--- config.mk ---
export PLATFORM = asap7
export DESIGN_NAME = mem_req_ctrl_flat
export DESIGN_NICKNAME = d
export VERILOG_FILES = /design/src/rtl/mem_req_if.sv /design/src/rtl/mem_req_ctrl.sv /design/src/flat_wrapper.sv
export SDC_FILE = /design/constraint.sdc
export NUM_CORES = 1
export LEC_CHECK = 0
export BUFFER_PORTS_ARGS = -buffer_cell BUFx4_ASAP7_75t_R
export CORE_MARGIN = 1.5
export CORE_UTILIZATION = 38
export CORNER = TC
export CTS_CLUSTER_SIZE = 10
export DETAILED_ROUTE_END_ITERATION = 6
export PLACE_DENSITY_LB_ADDON = 0.15
export SETUP_SLACK_MARGIN = 20.0
export SKIP_CTS_REPAIR_TIMING = 1
export SLEW_MARGIN = 25
export SYNTH_ARGS = -nofsm -noshare
export SYNTH_HDL_FRONTEND = slang
export SYNTH_SLANG_ARGS = --single-unit
--- constraint.sdc ---
# times in ps, capacitances in fF
create_clock -name clk -period 345 [get_ports clk]
set_clock_uncertainty 5 [all_clocks]
set_input_delay 51.75 -clock clk [delete_from_list [all_inputs] [get_ports clk]]
set_output_delay 51.75 -clock clk [all_outputs]
set_load 2 [all_outputs]
--- src/rtl/mem_req_if.sv ---
// Request/response and memory-side bundle for mem_req_ctrl.
// slave: the controller side. master: the requester plus the memory it drives.
interface mem_req_if #(
    parameter int ADDR_W = 4,
    parameter int DATA_W = 8
);
    // Request channel
    logic              req_valid;
    logic              req_ready;
    logic              req_wr;
    logic [ADDR_W-1:0] req_addr;
    logic [DATA_W-1:0] req_wdata;

    // Response channel
    logic              rsp_valid;
    logic              rsp_ready;
    logic [DATA_W-1:0] rsp_rdata;
    logic              rsp_err;

    // Memory port
    logic              mem_rw;
    logic [ADDR_W-1:0] mem_addr;
    logic [DATA_W-1:0] mem_data_in;
    logic [DATA_W-1:0] mem_data_out;
    logic              mem_data_valid;

    modport slave (
        input  req_valid, req_wr, req_addr, req_wdata,
        output req_ready,
        output rsp_valid, rsp_rdata, rsp_err,
        input  rsp_ready,
        output mem_rw, mem_addr, mem_data_in,
        input  mem_data_out, mem_data_valid
    );

    modport master (
        output req_valid, req_wr, req_addr, req_wdata,
        input  req_ready,
        input  rsp_valid, rsp_rdata, rsp_err,
        output rsp_ready,
        input  mem_rw, mem_addr, mem_data_in,
        output mem_data_out, mem_data_valid
    );
endinterface

--- src/rtl/mem_req_ctrl.sv ---
// Single-outstanding request controller in front of a 16x8 memory.
// Sequences writes (one mem_rw=0 cycle) and reads (wait for mem_data_valid,
// bounded by TIMEOUT), and returns exactly one response per request.
// Optional macro MEM_REQ_CTRL_INIT_EN adds a post-reset zero-fill of the memory.
module mem_req_ctrl #(
    parameter int ADDR_W  = 4,
    parameter int DATA_W  = 8,
    parameter int TIMEOUT = 15
) (
    input  logic     clk,
    input  logic     rst_n,
    mem_req_if.slave bus
);
    localparam int CNT_W = 8;

    typedef enum logic [2:0] {
        IDLE,
        WRITE,
        READ,
        RESP
`ifdef MEM_REQ_CTRL_INIT_EN
        , INIT
`endif
    } state_t;

    state_t            state, state_next;
    logic [CNT_W-1:0]  cnt, cnt_next, cnt_inc;
    logic              rsp_valid, rsp_valid_next;
    logic [DATA_W-1:0] rsp_rdata, rsp_rdata_next;
    logic              rsp_err, rsp_err_next;
    logic              mem_rw, mem_rw_next;
    logic [ADDR_W-1:0] mem_addr, mem_addr_next;
    logic [DATA_W-1:0] mem_data_in, mem_data_in_next;

    assign cnt_inc = cnt + CNT_W'(1);

    // Next-state and next-output decode; every registered output is computed here.
    always_comb begin
        // NOTE: every target gets a default first, so no path can infer a latch.
        state_next       = state;
        cnt_next         = cnt;
        rsp_valid_next   = 1'b0;
        rsp_rdata_next   = rsp_rdata;
        rsp_err_next     = rsp_err;
        mem_rw_next      = 1'b1;
        mem_addr_next    = mem_addr;
        mem_data_in_next = mem_data_in;

        case (state)
            IDLE: begin
                if (bus.req_valid) begin
                    mem_addr_next = bus.req_addr;
                    cnt_next      = '0;
                    if (bus.req_wr) begin
                        state_next       = WRITE;
                        mem_rw_next      = 1'b0;
                        mem_data_in_next = bus.req_wdata;
                    end else begin
                        state_next = READ;
                    end
                end
            end

            WRITE: begin
                state_next     = RESP;
                rsp_err_next   = 1'b0;
                rsp_rdata_next = '0;
            end

            READ: begin
                cnt_next = cnt_inc;
                // The first READ cycle may still see a valid left over from the
                // previous address, so data is only taken from cycle two on.
                // Data has priority over a timeout landing in the same cycle.
                if ((cnt != '0) && bus.mem_data_valid) begin
                    state_next     = RESP;
                    cnt_next       = '0;
                    rsp_err_next   = 1'b0;
                    rsp_rdata_next = bus.mem_data_out;
                end else if (cnt_inc == CNT_W'(TIMEOUT)) begin
                    state_next     = RESP;
                    cnt_next       = '0;
                    rsp_err_next   = 1'b1;
                    rsp_rdata_next = '0;
                end
            end

            RESP: begin
                // rsp_valid rises one cycle after entering RESP and drops on the
                // handshake edge, so a held-high rsp_ready sees exactly one beat.
                if (rsp_valid && bus.rsp_ready) begin
                    state_next = IDLE;
                end else begin
                    rsp_valid_next = 1'b1;
                end
            end

`ifdef MEM_REQ_CTRL_INIT_EN
            INIT: begin
                if (cnt == CNT_W'(16)) begin
                    state_next = IDLE;
                    cnt_next   = '0;
                end else begin
                    mem_rw_next      = 1'b0;
                    mem_addr_next    = cnt[ADDR_W-1:0];
                    mem_data_in_next = '0;
                    cnt_next         = cnt_inc;
                end
            end
`endif

            default: state_next = IDLE;
        endcase
    end

    // State and output registers; reset forces mem_rw high at once so no write can slip through.
    always_ff @(posedge clk or negedge rst_n) begin
        if (!rst_n) begin
`ifdef MEM_REQ_CTRL_INIT_EN
            state       <= INIT;
`else
            state       <= IDLE;
`endif
            cnt         <= '0;
            rsp_valid   <= 1'b0;
            rsp_rdata   <= '0;
            rsp_err     <= 1'b0;
            mem_rw      <= 1'b1;
            mem_addr    <= '0;
            mem_data_in <= '0;
        end else begin
            // NOTE: non-blocking assignments keep all registers updating from pre-edge values.
            state       <= state_next;
            cnt         <= cnt_next;
            rsp_valid   <= rsp_valid_next;
            rsp_rdata   <= rsp_rdata_next;
            rsp_err     <= rsp_err_next;
            mem_rw      <= mem_rw_next;
            mem_addr    <= mem_addr_next;
            mem_data_in <= mem_data_in_next;
        end
    end

    assign bus.req_ready   = (state == IDLE);
    assign bus.rsp_valid   = rsp_valid;
    assign bus.rsp_rdata   = rsp_rdata;
    assign bus.rsp_err     = rsp_err;
    assign bus.mem_rw      = mem_rw;
    assign bus.mem_addr    = mem_addr;
    assign bus.mem_data_in = mem_data_in;
endmodule

--- src/flat_wrapper.sv ---
// flat-port wrapper written by rule: the top's interface ports become plain ports
module mem_req_ctrl_flat 
#(
    parameter int ADDR_W  = 4,
    parameter int DATA_W  = 8,
    parameter int TIMEOUT = 15
)
  (clk, rst_n, bus_req_valid, bus_req_wr, bus_req_addr, bus_req_wdata, bus_req_ready, bus_rsp_valid, bus_rsp_rdata, bus_rsp_err, bus_rsp_ready, bus_mem_rw, bus_mem_addr, bus_mem_data_in, bus_mem_data_out, bus_mem_data_valid);
  mem_req_if #(.ADDR_W(ADDR_W), .DATA_W(DATA_W)) bus_i ();
  input  logic clk;
  input  logic rst_n;
  input wire logic [$bits(bus_i.req_valid)-1:0] bus_req_valid;
  input wire logic [$bits(bus_i.req_wr)-1:0] bus_req_wr;
  input wire logic [$bits(bus_i.req_addr)-1:0] bus_req_addr;
  input wire logic [$bits(bus_i.req_wdata)-1:0] bus_req_wdata;
  output wire logic [$bits(bus_i.req_ready)-1:0] bus_req_ready;
  output wire logic [$bits(bus_i.rsp_valid)-1:0] bus_rsp_valid;
  output wire logic [$bits(bus_i.rsp_rdata)-1:0] bus_rsp_rdata;
  output wire logic [$bits(bus_i.rsp_err)-1:0] bus_rsp_err;
  input wire logic [$bits(bus_i.rsp_ready)-1:0] bus_rsp_ready;
  output wire logic [$bits(bus_i.mem_rw)-1:0] bus_mem_rw;
  output wire logic [$bits(bus_i.mem_addr)-1:0] bus_mem_addr;
  output wire logic [$bits(bus_i.mem_data_in)-1:0] bus_mem_data_in;
  input wire logic [$bits(bus_i.mem_data_out)-1:0] bus_mem_data_out;
  input wire logic [$bits(bus_i.mem_data_valid)-1:0] bus_mem_data_valid;
  assign bus_i.req_valid = bus_req_valid;
  assign bus_i.req_wr = bus_req_wr;
  assign bus_i.req_addr = bus_req_addr;
  assign bus_i.req_wdata = bus_req_wdata;
  assign bus_req_ready = bus_i.req_ready;
  assign bus_rsp_valid = bus_i.rsp_valid;
  assign bus_rsp_rdata = bus_i.rsp_rdata;
  assign bus_rsp_err = bus_i.rsp_err;
  assign bus_i.rsp_ready = bus_rsp_ready;
  assign bus_mem_rw = bus_i.mem_rw;
  assign bus_mem_addr = bus_i.mem_addr;
  assign bus_mem_data_in = bus_i.mem_data_in;
  assign bus_i.mem_data_out = bus_mem_data_out;
  assign bus_i.mem_data_valid = bus_mem_data_valid;
  mem_req_ctrl #(.ADDR_W(ADDR_W), .DATA_W(DATA_W), .TIMEOUT(TIMEOUT)) u_core (.clk(clk), .rst_n(rst_n), .bus(bus_i));
endmodule
-- Word-level counts from Yosys, hierarchy flattened
Cells that the tools add are included.
- flip-flop bits (word level): 34
- output and inout port bits: 24
- word-level logic and storage cells: 48
- $add $sub $neg: 1
- eq/ne operators: 7
- muxes and demuxes: 21
- reductions and logical operators: 11
- operator list (cell ; count):
    $mux 8 ; 5
    $pmux 8 s2 ; 2
    $mux 3 ; 4
    $pmux 3 s4 ; 1
    $add 8x1->8 const B ; 1
    $eq 8x4->1 const B ; 1
    $reduce_bool 8->1 ; 1
    $mux 1 ; 7
    $eq 3x2->1 const B ; 2
    $reduce_and 2->1 ; 3
    $reduce_and 3->1 ; 2
    $reduce_bool 2->1 ; 2
    $eq 3x1->1 const B ; 1
    $logic_not 3->1 ; 1
    $ne 3x1->1 const B ; 1
    $logic_and 1x1->1 ; 2
    $mux 2 ; 1
    $ne 2x1->1 const B ; 1
    $ne 2x2->1 const B ; 1
    $pmux 1 s2 ; 1

-- Depth between registers and ports, before layout
Gate-level depths: netlist of the first run.
- depth in word-level cells: 5
- depth in mapped cells: 7
- depth with buffers taken out: 5

-- Worst setup path after synthesis of the first run
No wires, ideal clock.
- path type: flip-flop to flip-flop
- start point: register u_core.cnt[1]
- end point: register u_core.cnt[2]
- setup time: 8.4 ps
- arrival: 269.6 ps
- setup slack: 62.0 ps
- stages on the path, launching flop included: 6
- path buffers: 0
- period minus slack after synthesis: 283.0 ps
- path through: DFFASRHQNx1 > OR4x2 > OR4x1 > AO21x2 > OA211x2 > AO21x2
- cells in the longest elaborated chain, start to end: 5
- elaborated cells between the ends (all ways): 7
- classes of those cells: add/sub: 1; eq/ne: 1; mux: 3; reduce/logical: 2
- RTL lines (item ; RTL line ; text):
    from (decl) ; mem_req_ctrl.sv:27 ; logic [CNT_W-1:0] cnt, cnt_next, cnt_inc;
    from (signal assigned) ; mem_req_ctrl.sv:134 ; cnt <= cnt_next;
    $add 8x1->8 ; mem_req_ctrl.sv:35 ; assign cnt_inc = cnt + CNT_W'(1);
    $eq 8x4->1 ; mem_req_ctrl.sv:80 ; end else if (cnt_inc == CNT_W'(TIMEOUT)) begin
    $mux 8 ; mem_req_ctrl.sv:80 ;
    $mux 8 (*) ; mem_req_ctrl.sv:75 ; if ((cnt != '0) && bus.mem_data_valid) begin
    $pmux 8 s2 (*) ; mem_req_ctrl.sv:49 ; case (state)
Mark *: on every way between the ends. The rest lies on a longest branch, timed or not.
A chain may end at the register's enable or synchronous reset.

-- Final worst setup path of the first run
- start point: register u_core.cnt[1]
- end point: register u_core.rsp_rdata[5] (netlist: u_core.bus.rsp_rdata[5])
- cells in the longest elaborated chain, start to end: 4
- elaborated cells between the ends (all ways): 8
- classes of those cells: add/sub: 1; eq/ne: 2; mux: 2; reduce/logical: 3
- RTL lines (item ; RTL line ; text):
    $add 8x1->8 / $reduce_bool 8->1 (equally long branches) ; mem_req_ctrl.sv:35, mem_req_ctrl.sv:75 ;
    $eq 8x4->1 / $logic_and 1x1->1 (equally long branches) ; mem_req_ctrl.sv:80, mem_req_ctrl.sv:75 ;
    $ne 3x1->1 (no line) / $mux 8 (equally long branches) ; -- ;
    $reduce_and 2->1 (no line) / $pmux 8 s2 (equally long branches) ; -- ;
    to (signal assigned) ; mem_req_ctrl.sv:136 ; rsp_rdata <= rsp_rdata_next;
    to (decl) ; mem_req_ctrl.sv:29 ; logic [DATA_W-1:0] rsp_rdata, rsp_rdata_next;
Parallel ways exist; a longest one is shown, timed or not.

==> results of run 1 <==
## worst max-delay path, stage by stage (launching register included)
cell and delay (ps):
DFFASRHQNx1 85, OR4x2 63, OR4x1 41, AO21x2 33, AO21x2 38, AO22x2 31
## power groups by stage
stage	sequential, mW	clock, mW	combinational (mW)
CTS	0.169	0.0849	0.261
global placement	0.172	0	0.260
detailed placement	0.172	0	0.261
global route	0.171	0.0884	0.272
finish	0.169	0.0830	0.258
floorplan	0.170	0	0.177
## flip-flops by register name (all words and copies together), names as in the netlist
name,count
u_core.state,2
u_core.cnt,8
u_core.bus.rsp_valid,1
u_core.bus.mem_addr,4
u_core.bus.mem_data_in,8
u_core.bus.rsp_rdata,8
u_core.bus.mem_rw,1
u_core.bus.rsp_err,1
## final cells by class
type / count / area (um2)
fill: 346 / 26.8
sequential: 33 / 12.5
multi-input combinational: 89 / 9.35
timing repair buffer: 53 / 5.35
tap: 56 / 1.63
inverter: 36 / 1.59
tie: 33 / 1.44
clock buffer: 8 / 0.919
## metrics by stage
| step | power (mW) | instances | utilization (%) |
|---|---|---|---|
| floorplan | 0.347 | 197 | - |
| global placement | 0.432 | 300 | 53.5 |
| detailed placement | 0.433 | 300 | 53.5 |
| CTS | 0.515 | 308 | 55.0 |
| global route | 0.532 | 308 | 55.0 |
| finish | 0.510 | 308 | 55.0 |
## kinds of logic (layout without fill, tap and decap cells)
| logic type | count (synthesis) | count (layout) | synth area share (%) |
|---|---|---|---|
| compound gates | 48 | 48 | 21.8 |
| buf+inv | 42 | 97 | 8.80 |
| simple gates | 39 | 39 | 15.8 |
| flops | 33 | 33 | 52.1 |
| xor+xnor | 2 | 2 | 1.34 |
| other cells | 1 | 33 | 0.182 |
## final timing paths
kind / endpoint / cells after the start
setup / recovery: u_core.bus.rsp_rdata[5] / 5
hold / removal: u_core.bus.mem_data_in[2] / 1
setup reg to reg: u_core.bus.rsp_rdata[5] / 5
hold reg to reg: u_core.bus.rsp_rdata[2] / 2
max in group asynchronous: u_core.bus.mem_rw / 1
min in group clk: u_core.bus.rsp_rdata[2] / 2
## layout by cell type, fill, tap and decap left out, types with 2 or more instances in the layout
cell and n:
BUFx3 4, AND4x1 2, OA21x2 6, AO21x1 20, BUFx8 2, INVx1 35, TIEHIx1 33, OAI21x1 6
BUFx2 5, AO22x2 8, AND3x1 8, AO21x2 3, OA211x2 3, DFFASRHQNx1 33, AND2x2 12, BUFx4 49
OR4x1 3, OR2x2 3, NOR2x1 4, OR3x1 3
## layer usage
metal	vias up	part of all wire (%)	global-route usage, %	wire, um
M1	674	-	-	-
M2	924	41	11.4	192
M3	76	48	9.30	224
M4	36	6.2	2.05	29
M5	0	5.1	1.91	24
M6	0	0	0	0
M7	-	0	0	0
## synthesized netlist by cell type (2+ instances only)
master | instances | area [um2]
AND3x1 | 8 | 0.700
OR2x2 | 3 | 0.262
AND4x1 | 2 | 0.204
OR3x1 | 3 | 0.262
AND2x2 | 12 | 1.05
OA211x2 | 3 | 0.350
OR4x1 | 3 | 0.306
NOR2x1 | 4 | 0.350
OA21x2 | 6 | 0.612
AO21x1 | 20 | 1.75
DFFASRHQNx1 | 33 | 12.5
AO22x2 | 8 | 1.17
INVx1 | 35 | 1.53
OAI21x1 | 6 | 0.700
BUFx2 | 4 | 0.292
AO21x2 | 3 | 0.306
==> results.tsv, run 1 <==
stage	metric	value	unit
yosys	synthesis.area	24.0	um2
timing	hold_ws	2.83	ps
route	dr.pass1.iters	4	
timing	finalSetupViolations	0	
final_layout	diodes	0	
pwr	p_int	0.330	mW
timing	finalSetupTns	0	ps
yosys	synth-seq-cells	33	
clock_tree	clk_latency	51	ps
global_routing	grt_pass1_vias	1609	
final_layout	drive_above_1_share	40.5	%
critical_path	critPathArrivalTime	344	ps
pwr	p_leak	25.1	nW
placement	pre_cts_slack	49.0	ps
critical_path	critPathKind	register to register	
floorplanning	io_pins	50	
yosys	syn_inst	165	
final_layout	stdcell_area	32.8	um2
final_layout	nets	277	
timing	rsz0062_at_grt	false	
pwr	p_sw	0.180	mW
global_routing	grt_remaining_overflow	0	
yosys	synth_flop_cell	DFFASRHQNx1	
timing	slew_headroom	74.5	%
route	wire_per_inst	1.53	um
critical_path	crit_path_end_kind	register	
critical_path	r2r_start	u_core.cnt[1]	
clock_tree	clk_pin_slew_worst_paths	31	ps
route	postRouteAntennaNets	0	
placement	dp_hpwl	371	um
route	drtIter0Drc	63	
pwr	p_seq_share	33.1	%
clock_tree	cts_made_buffers	5	
status	status	finished, final reports clean	
clock_tree	cts-root-buf	BUFx2	
timing	tightest_slew	81.7	ps
global_routing	grt_max_degree	34	
final_layout	area_growth	36.6	%
floorplanning	rows	28	
pwr	combPwrFrac	50.6	%
critical_path	required	388	ps
global_routing	grt_pass1_wl	784	um
clock_tree	clockBufferDepth	2	
yosys	syn_avg_cell_area	0.146	um2
yosys	synth_warnings	1	
clock_tree	cts_tree	done	
floorplanning	initial_core_util	40.3	%
floorplanning	dieWidth	10.9	um
placement	port_buffers	49	
placement	gp_congestion	0.513	
timing	period_needed	301	ps
pwr	clkPwrFrac	16.3	%
route	vias	1710	
yosys	ys_types	28	
route	drcViolationCount	0	
floorplanning	die-area	120	um2
pwr	swShare	35.3	%
clock_tree	clock_sinks	33	
clock_tree	htree_levels	2	
floorplanning	die_h	10.9	um
pwr	cellPowerDensity	15600	nW/um2
yosys	synthArstFlopShare	100	%
critical_path	ff2ff_setup_slack	44	ps
route	via_per_inst	5.55	
placement	place_area	31.9	um2
timing	finalCritPeriodShare	87.3	%
timing	finalHoldViolCount	0	
min_path	hold_path.class	input port to async pin	
yosys	ys_seq_area_share	52.1	%
critical_path	start_kind	register	
timing	fin_ws	43.8	ps
job	maxCapViolations	0	
global_routing	globalRouteTotalUtil	5.03	%
critical_path	crit_start	u_core.cnt[1]	
route	routed_wl	470	um
timing	finalMaxSlewViolations	0	
floorplanning	core_area	59.6	um2
pwr	irDropWorstVdd	0.00331	V
timing	fmaxAchievable	3320	MHz
critical_path	cp_max_fo	8	
Power figures use the tool's default switching activity.
==> run 2, diff against run 1 <==
--- a/config.mk
+++ b/config.mk
@@ -6,6 +6,8 @@
 export NUM_CORES = 1
 export LEC_CHECK = 0
 export BUFFER_PORTS_ARGS = -buffer_cell BUFx4_ASAP7_75t_R
+export CELL_PAD_IN_SITES_DETAIL_PLACEMENT = 1
+export CELL_PAD_IN_SITES_GLOBAL_PLACEMENT = 1
 export CORE_MARGIN = 1.5
 export CORE_UTILIZATION = 38
 export CORNER = TC
==> constraint.sdc (replaced) <==
# times in ps, capacitances in fF
create_clock -name clk -period 304 [get_ports clk]
set_clock_uncertainty 5 [all_clocks]
set_input_delay 45.6 -clock clk [delete_from_list [all_inputs] [get_ports clk]]
set_output_delay 45.6 -clock clk [all_outputs]
set_load 2 [all_outputs]
==> results.tsv, run 2 (same netlist as run 1, synthesis figures left out) <==
stage	metric	value	unit
timing	period_needed	277	ps
final_layout	diodes	0	
timing	finalSetupViolations	0	
global_routing	grt_pass1_wl	829	um
floorplanning	initial_core_util	40.3	%
route	top_layer_used	M5	
min_path	hold_path.class	input port to async pin	
final_layout	utilization	56.4	%
timing	slew_headroom	71.7	%
timing	finalHoldViolCount	0	
pwr	total_power	0.582	mW
critical_path	start_kind	register	
floorplanning	die_h	10.9	um
critical_path	crit_path_end_kind	register	
global_routing	globalRouteTotalUtil	5.37	%
route	dr_wl_m4	34	um
route	wire_per_inst	1.61	um
pwr	p_sw	0.207	mW
route	via_per_inst	5.63	
floorplanning	io_pins	50	
status	status	finished, final reports clean	
final_layout	layout_common_cells	49 x BUFx4, 35 x INVx1, 33 x DFFASRHQNx1, 33 x TIEHIx1, 20 x AO21x1	
clock_tree	clk_pin_slew_worst_paths	33	ps
pwr	combPwrFrac	51.7	%
route	drt-m2-wl	215	um
critical_path	critPathArrivalTime	305	ps
clock_tree	htree_levels	2	
pwr	cellPowerDensity	17300	nW/um2
critical_path	cp_max_fo	8	
route	wl_m3	233	um
global_routing	grt_remaining_overflow	0	
floorplanning	rows	28	
floorplanning	dieWidth	10.9	um
placement	port_buffers	49	
route	postRouteAntennaNets	0	
final_layout	drive_above_1_share	42.7	%
pwr	p_seq_share	33.0	%
placement	place_area	32.2	um2
critical_path	required	331	ps
clock_tree	cts_tree	done	
timing	rsz0062_at_grt	true	
final_layout	mostFrequentLayoutCell	BUFx4	
timing	tightest_slew	90.5	ps
final_layout	stdcell_area	33.6	um2
placement	dp_hpwl	404	um
global_routing	grt_pass1_vias	1712	
clock_tree	cts_made_buffers	5	
route	vias	1790	
clock_tree	clk_latency	51	ps
final_layout	nets	287	
global_routing	grt_max_degree	34	
floorplanning	die-area	120	um2
route	routed_wl	511	um
timing	finalMaxSlewViolations	0	
timing	finalSetupTns	0	ps
pwr	p_int	0.375	mW
clock_tree	clockBufferDepth	2	
timing	fmaxAchievable	3610	MHz
pwr	clkPwrFrac	15.4	%
final_layout	reg_top3	u_core.bus.mem_data_in (8), u_core.bus.rsp_rdata (8), u_core.cnt (8)	
pwr	swShare	35.5	%
route	drtIter0Drc	33	
timing	finalCritPeriodShare	91.2	%
job	maxCapViolations	0	
placement	gp_congestion	0.508	
clock_tree	cts-root-buf	BUFx2	
floorplanning	core_area	59.6	um2
pwr	irDropWorstVdd	0.00335	V
route	drcViolationCount	0	
clock_tree	clock_sinks	33	
route	dr.pass1.iters	2	
critical_path	critPathKind	register to register	
pwr	p_leak	26.9	nW
final_layout	area_growth	40.1	%
==> run 2: changes by cell type in the layout (fill, tap and decap cells not counted) <==
cell | previous run | this run
BUFx3 | 4 | 12
BUFx2 | 5 | 7
BUFx8 | 2 | 0
BUFx10 | 1 | 2
BUFx6f | 0 | 1
==> run 2: final timing paths <==
check,startpoint,to,slack (ps),depth (start not counted)
worst max-delay path,u_core.cnt[1],u_core.bus.rsp_rdata[4],27,6
worst min-delay path,rst_n,u_core.bus.mem_data_in[5],9,2
max in group asynchronous,rst_n,u_core.bus.mem_rw,236,2
min in group clk,bus_mem_data_out[1],u_core.bus.rsp_rdata[1],12,2
worst max register to register,u_core.cnt[1],u_core.bus.rsp_rdata[4],27,6
worst min register to register,u_core.bus.rsp_rdata[2],u_core.bus.rsp_rdata[2],62,2
==> run 2: through the flow <==
stage | setup slack (ps) | hold slack (ps) | std cells
6_report | 26.7 | 8.86 | 318
5_1_grt | 17.9 | 7.12 | 318
4_1_cts | 20.9 | -3.58 | 312
3_5_place_dp | 30.0 | 58.9 | 304
3_3_place_gp | 32.0 | 59.1 | 304
2_1_floorplan | 21.0 | 13.9 | 197
==> run 2: critical path, cell delays in order (launching register included) <==
cell and delay [ps]:
DFFASRHQNx1 77, OR4x2 51, BUFx6f 21, OAI21x1 11, AO21x2 29, AO21x2 34, AO22x2 27
==> run 2: layout make-up <==
class	instances	area (um2)
Fill cell	458	26.0
Sequential cell	33	12.5
Multi-Input combinational cell	89	9.35
Timing Repair Buffer	63	6.27
Tap cell	56	1.63
Inverter	36	1.59
Tie cell	33	1.44
Clock buffer	8	0.846
==> run 2: power groups by stage <==
stage / clock (mW) / sequential (mW) / combinational (mW)
after floorplan: 0 / 0.193 / 0.201
after global placement: 0 / 0.195 / 0.301
after detailed placement: 0 / 0.196 / 0.301
after CTS: 0.0913 / 0.192 / 0.303
after global routing: 0.0946 / 0.194 / 0.318
final: 0.0893 / 0.192 / 0.301
==> run 2: layer usage <==
layer | vias up | global-route usage [%]
M3 | 88 | 10.0
M1 | 694 | -
M2 | 978 | 12.4
M6 | 0 | 0
M5 | 0 | 2.12
M4 | 30 | 1.78
M7 | - | 0
==> run 3, diff against run 2 <==
==> constraint.sdc (replaced) <==
# times in ps, capacitances in fF
create_clock -name clk -period 240 [get_ports clk]
set_clock_uncertainty 5 [all_clocks]
set_input_delay 36 -clock clk [delete_from_list [all_inputs] [get_ports clk]]
set_output_delay 36 -clock clk [all_outputs]
set_load 2 [all_outputs]
==> results.tsv, run 3 (same netlist as run 1, synthesis figures left out) <==
stage	metric	value	unit
final_layout	multiInputGateArea	9.37	um2
status	status	finished, violations left	
placement	port_buffers	49	
floorplanning	initial_core_util	40.3	%
placement	pre_cts_slack	-24.9	ps
clock_tree	cts_tree	done	
route	drcViolationCount	0	
timing	tightest_slew	91.0	ps
floorplanning	die-area	120	um2
final_layout	n_fill_cell	452	
timing	rsz0062_at_grt	true	
route	dr.pass1.iters	2	
final_layout	nets	304	
route	wire_per_inst	1.64	um
floorplanning	dieWidth	10.9	um
clock_tree	clock_sinks	33	
final_layout	layout_common_cells	48 x BUFx4, 34 x INVx1, 33 x DFFASRHQNx1, 33 x TIEHIx1	
placement	gp_congestion	0.503	
final_layout	reg_top3	u_core.bus.mem_data_in (8), u_core.bus.rsp_rdata (8), u_core.cnt (8)	
final_layout	area_growth	47.2	%
timing	hold_ws	0.645	ps
critical_path	start_kind	register	
route	vias	1890	
critical_path	crit_path_end_kind	register	
clock_tree	cts_made_buffers	5	
clock_tree	clk_latency	52	ps
timing	slew_headroom	71.6	%
pwr	cellPowerDensity	22600	nW/um2
timing	fin_ws	-31.3	ps
global_routing	globalRouteTotalUtil	5.44	%
route	via_per_inst	5.64	
final_layout	diodes	0	
pwr	p_leak	29.7	nW
global_routing	grt_pass1_wl	839	um
final_layout	regArea	12.5	um2
final_layout	drive_above_1_share	47.3	%
timing	period_needed	271	ps
floorplanning	die_h	10.9	um
clock_tree	clockBufferDepth	2	
clock_tree	cts-root-buf	BUFx2	
critical_path	critPathArrivalTime	300	ps
final_layout	mostFrequentLayoutCell	BUFx4	
clock_tree	htree_levels	2	
global_routing	grt_remaining_overflow	0	
timing	finalSetupViolations	18	
min_path	hold_path.class	input port to async pin	
critical_path	cp_max_fo	5	
job	maxCapViolations	0	
timing	finalHoldViolCount	0	
route	routed_wl	549	um
floorplanning	io_pins	50	
critical_path	required	269	ps
critical_path	critPathKind	register to register	
global_routing	grt_max_degree	34	
placement	dp_hpwl	417	um
route	drtIter0Drc	42	
status	failed_checks	setup timing	
global_routing	grt_pass1_vias	1688	
timing	fmaxAchievable	3690	MHz
floorplanning	core_area	59.6	um2
timing	finalMaxSlewViolations	0	
route	postRouteAntennaNets	0	
clock_tree	clk_pin_slew_worst_paths	34	ps
floorplanning	rows	28	
timing	finalCritPeriodShare	113	%
pwr	irDropWorstVdd	0.00407	V
pwr	total_power	0.800	mW
critical_path	reg2reg_depth	7	
## run 3: cell types whose count changed in the layout (fill, tap and decap cells not counted), moves of 2 or more
cell    change
BUFx2       +4
BUFx3       +8
INVx2       +2
BUFx6f      +5
## run 3: worst max-delay path: stages, from the launching register on
cell         delay (ps)
DFFASRHQNx1          73
OR4x2                48
BUFx3                24
OAI21x1              14
AO21x2               27
BUFx6f               19
AND3x1               25
AO21x1               16
## run 3: cell type report
cell class / count / share of cell area [%]
tie cells: 33 / 4.08
well taps: 56 / 4.62
multi-input cells: 89 / 26.5
repair buffers: 79 / 22.3
flip-flops and latches: 33 / 35.4
clock buffers: 8 / 2.39
inverters: 36 / 4.58
repair inverters: 1 / 0.124
## run 3: final timing paths
check / from / endpoint / slack (ps)
setup / recovery: u_core.cnt[1] / u_core.cnt[0] / -31
hold / removal: rst_n / u_core.bus.mem_data_in[3] / 0.6
setup reg to reg: u_core.cnt[1] / u_core.cnt[0] / -31
hold reg to reg: u_core.bus.rsp_rdata[5] / u_core.bus.rsp_rdata[5] / 62
max in group asynchronous: rst_n / u_core.bus.mem_data_in[1] / 172
min in group clk: bus_mem_data_out[6] / u_core.bus.rsp_rdata[6] / 5
## run 3: routing by layer
layer | global-route usage, % | share of wire (%) | routed length, um
M5 | 2.15 | 4.6 | 25
M6 | 0 | 0 | 0
M7 | 0 | 0 | 0
M2 | 13.0 | 43 | 238
M4 | 1.59 | 5.5 | 30
M3 | 9.93 | 46 | 255
## run 3: stage by stage
stage	cell area, um2	setup TNS, ps	utilization (%)	instances
2_1_floorplan	25.5	-493	-	197
3_3_place_gp	33.2	-317	55.7	314
3_5_place_dp	33.2	-359	55.7	314
4_1_cts	34.0	-481	57.1	322
5_1_grt	35.4	-601	59.3	335
6_report	35.4	-482	59.3	335
## run 3: where the power goes
group,leakage (nW),internal [mW],switching (mW)
clock network,1.02,0.0600,0.0542
logic,23.4,0.241,0.203
registers,5.25,0.218,0.0230
total,29.7,0.519,0.280
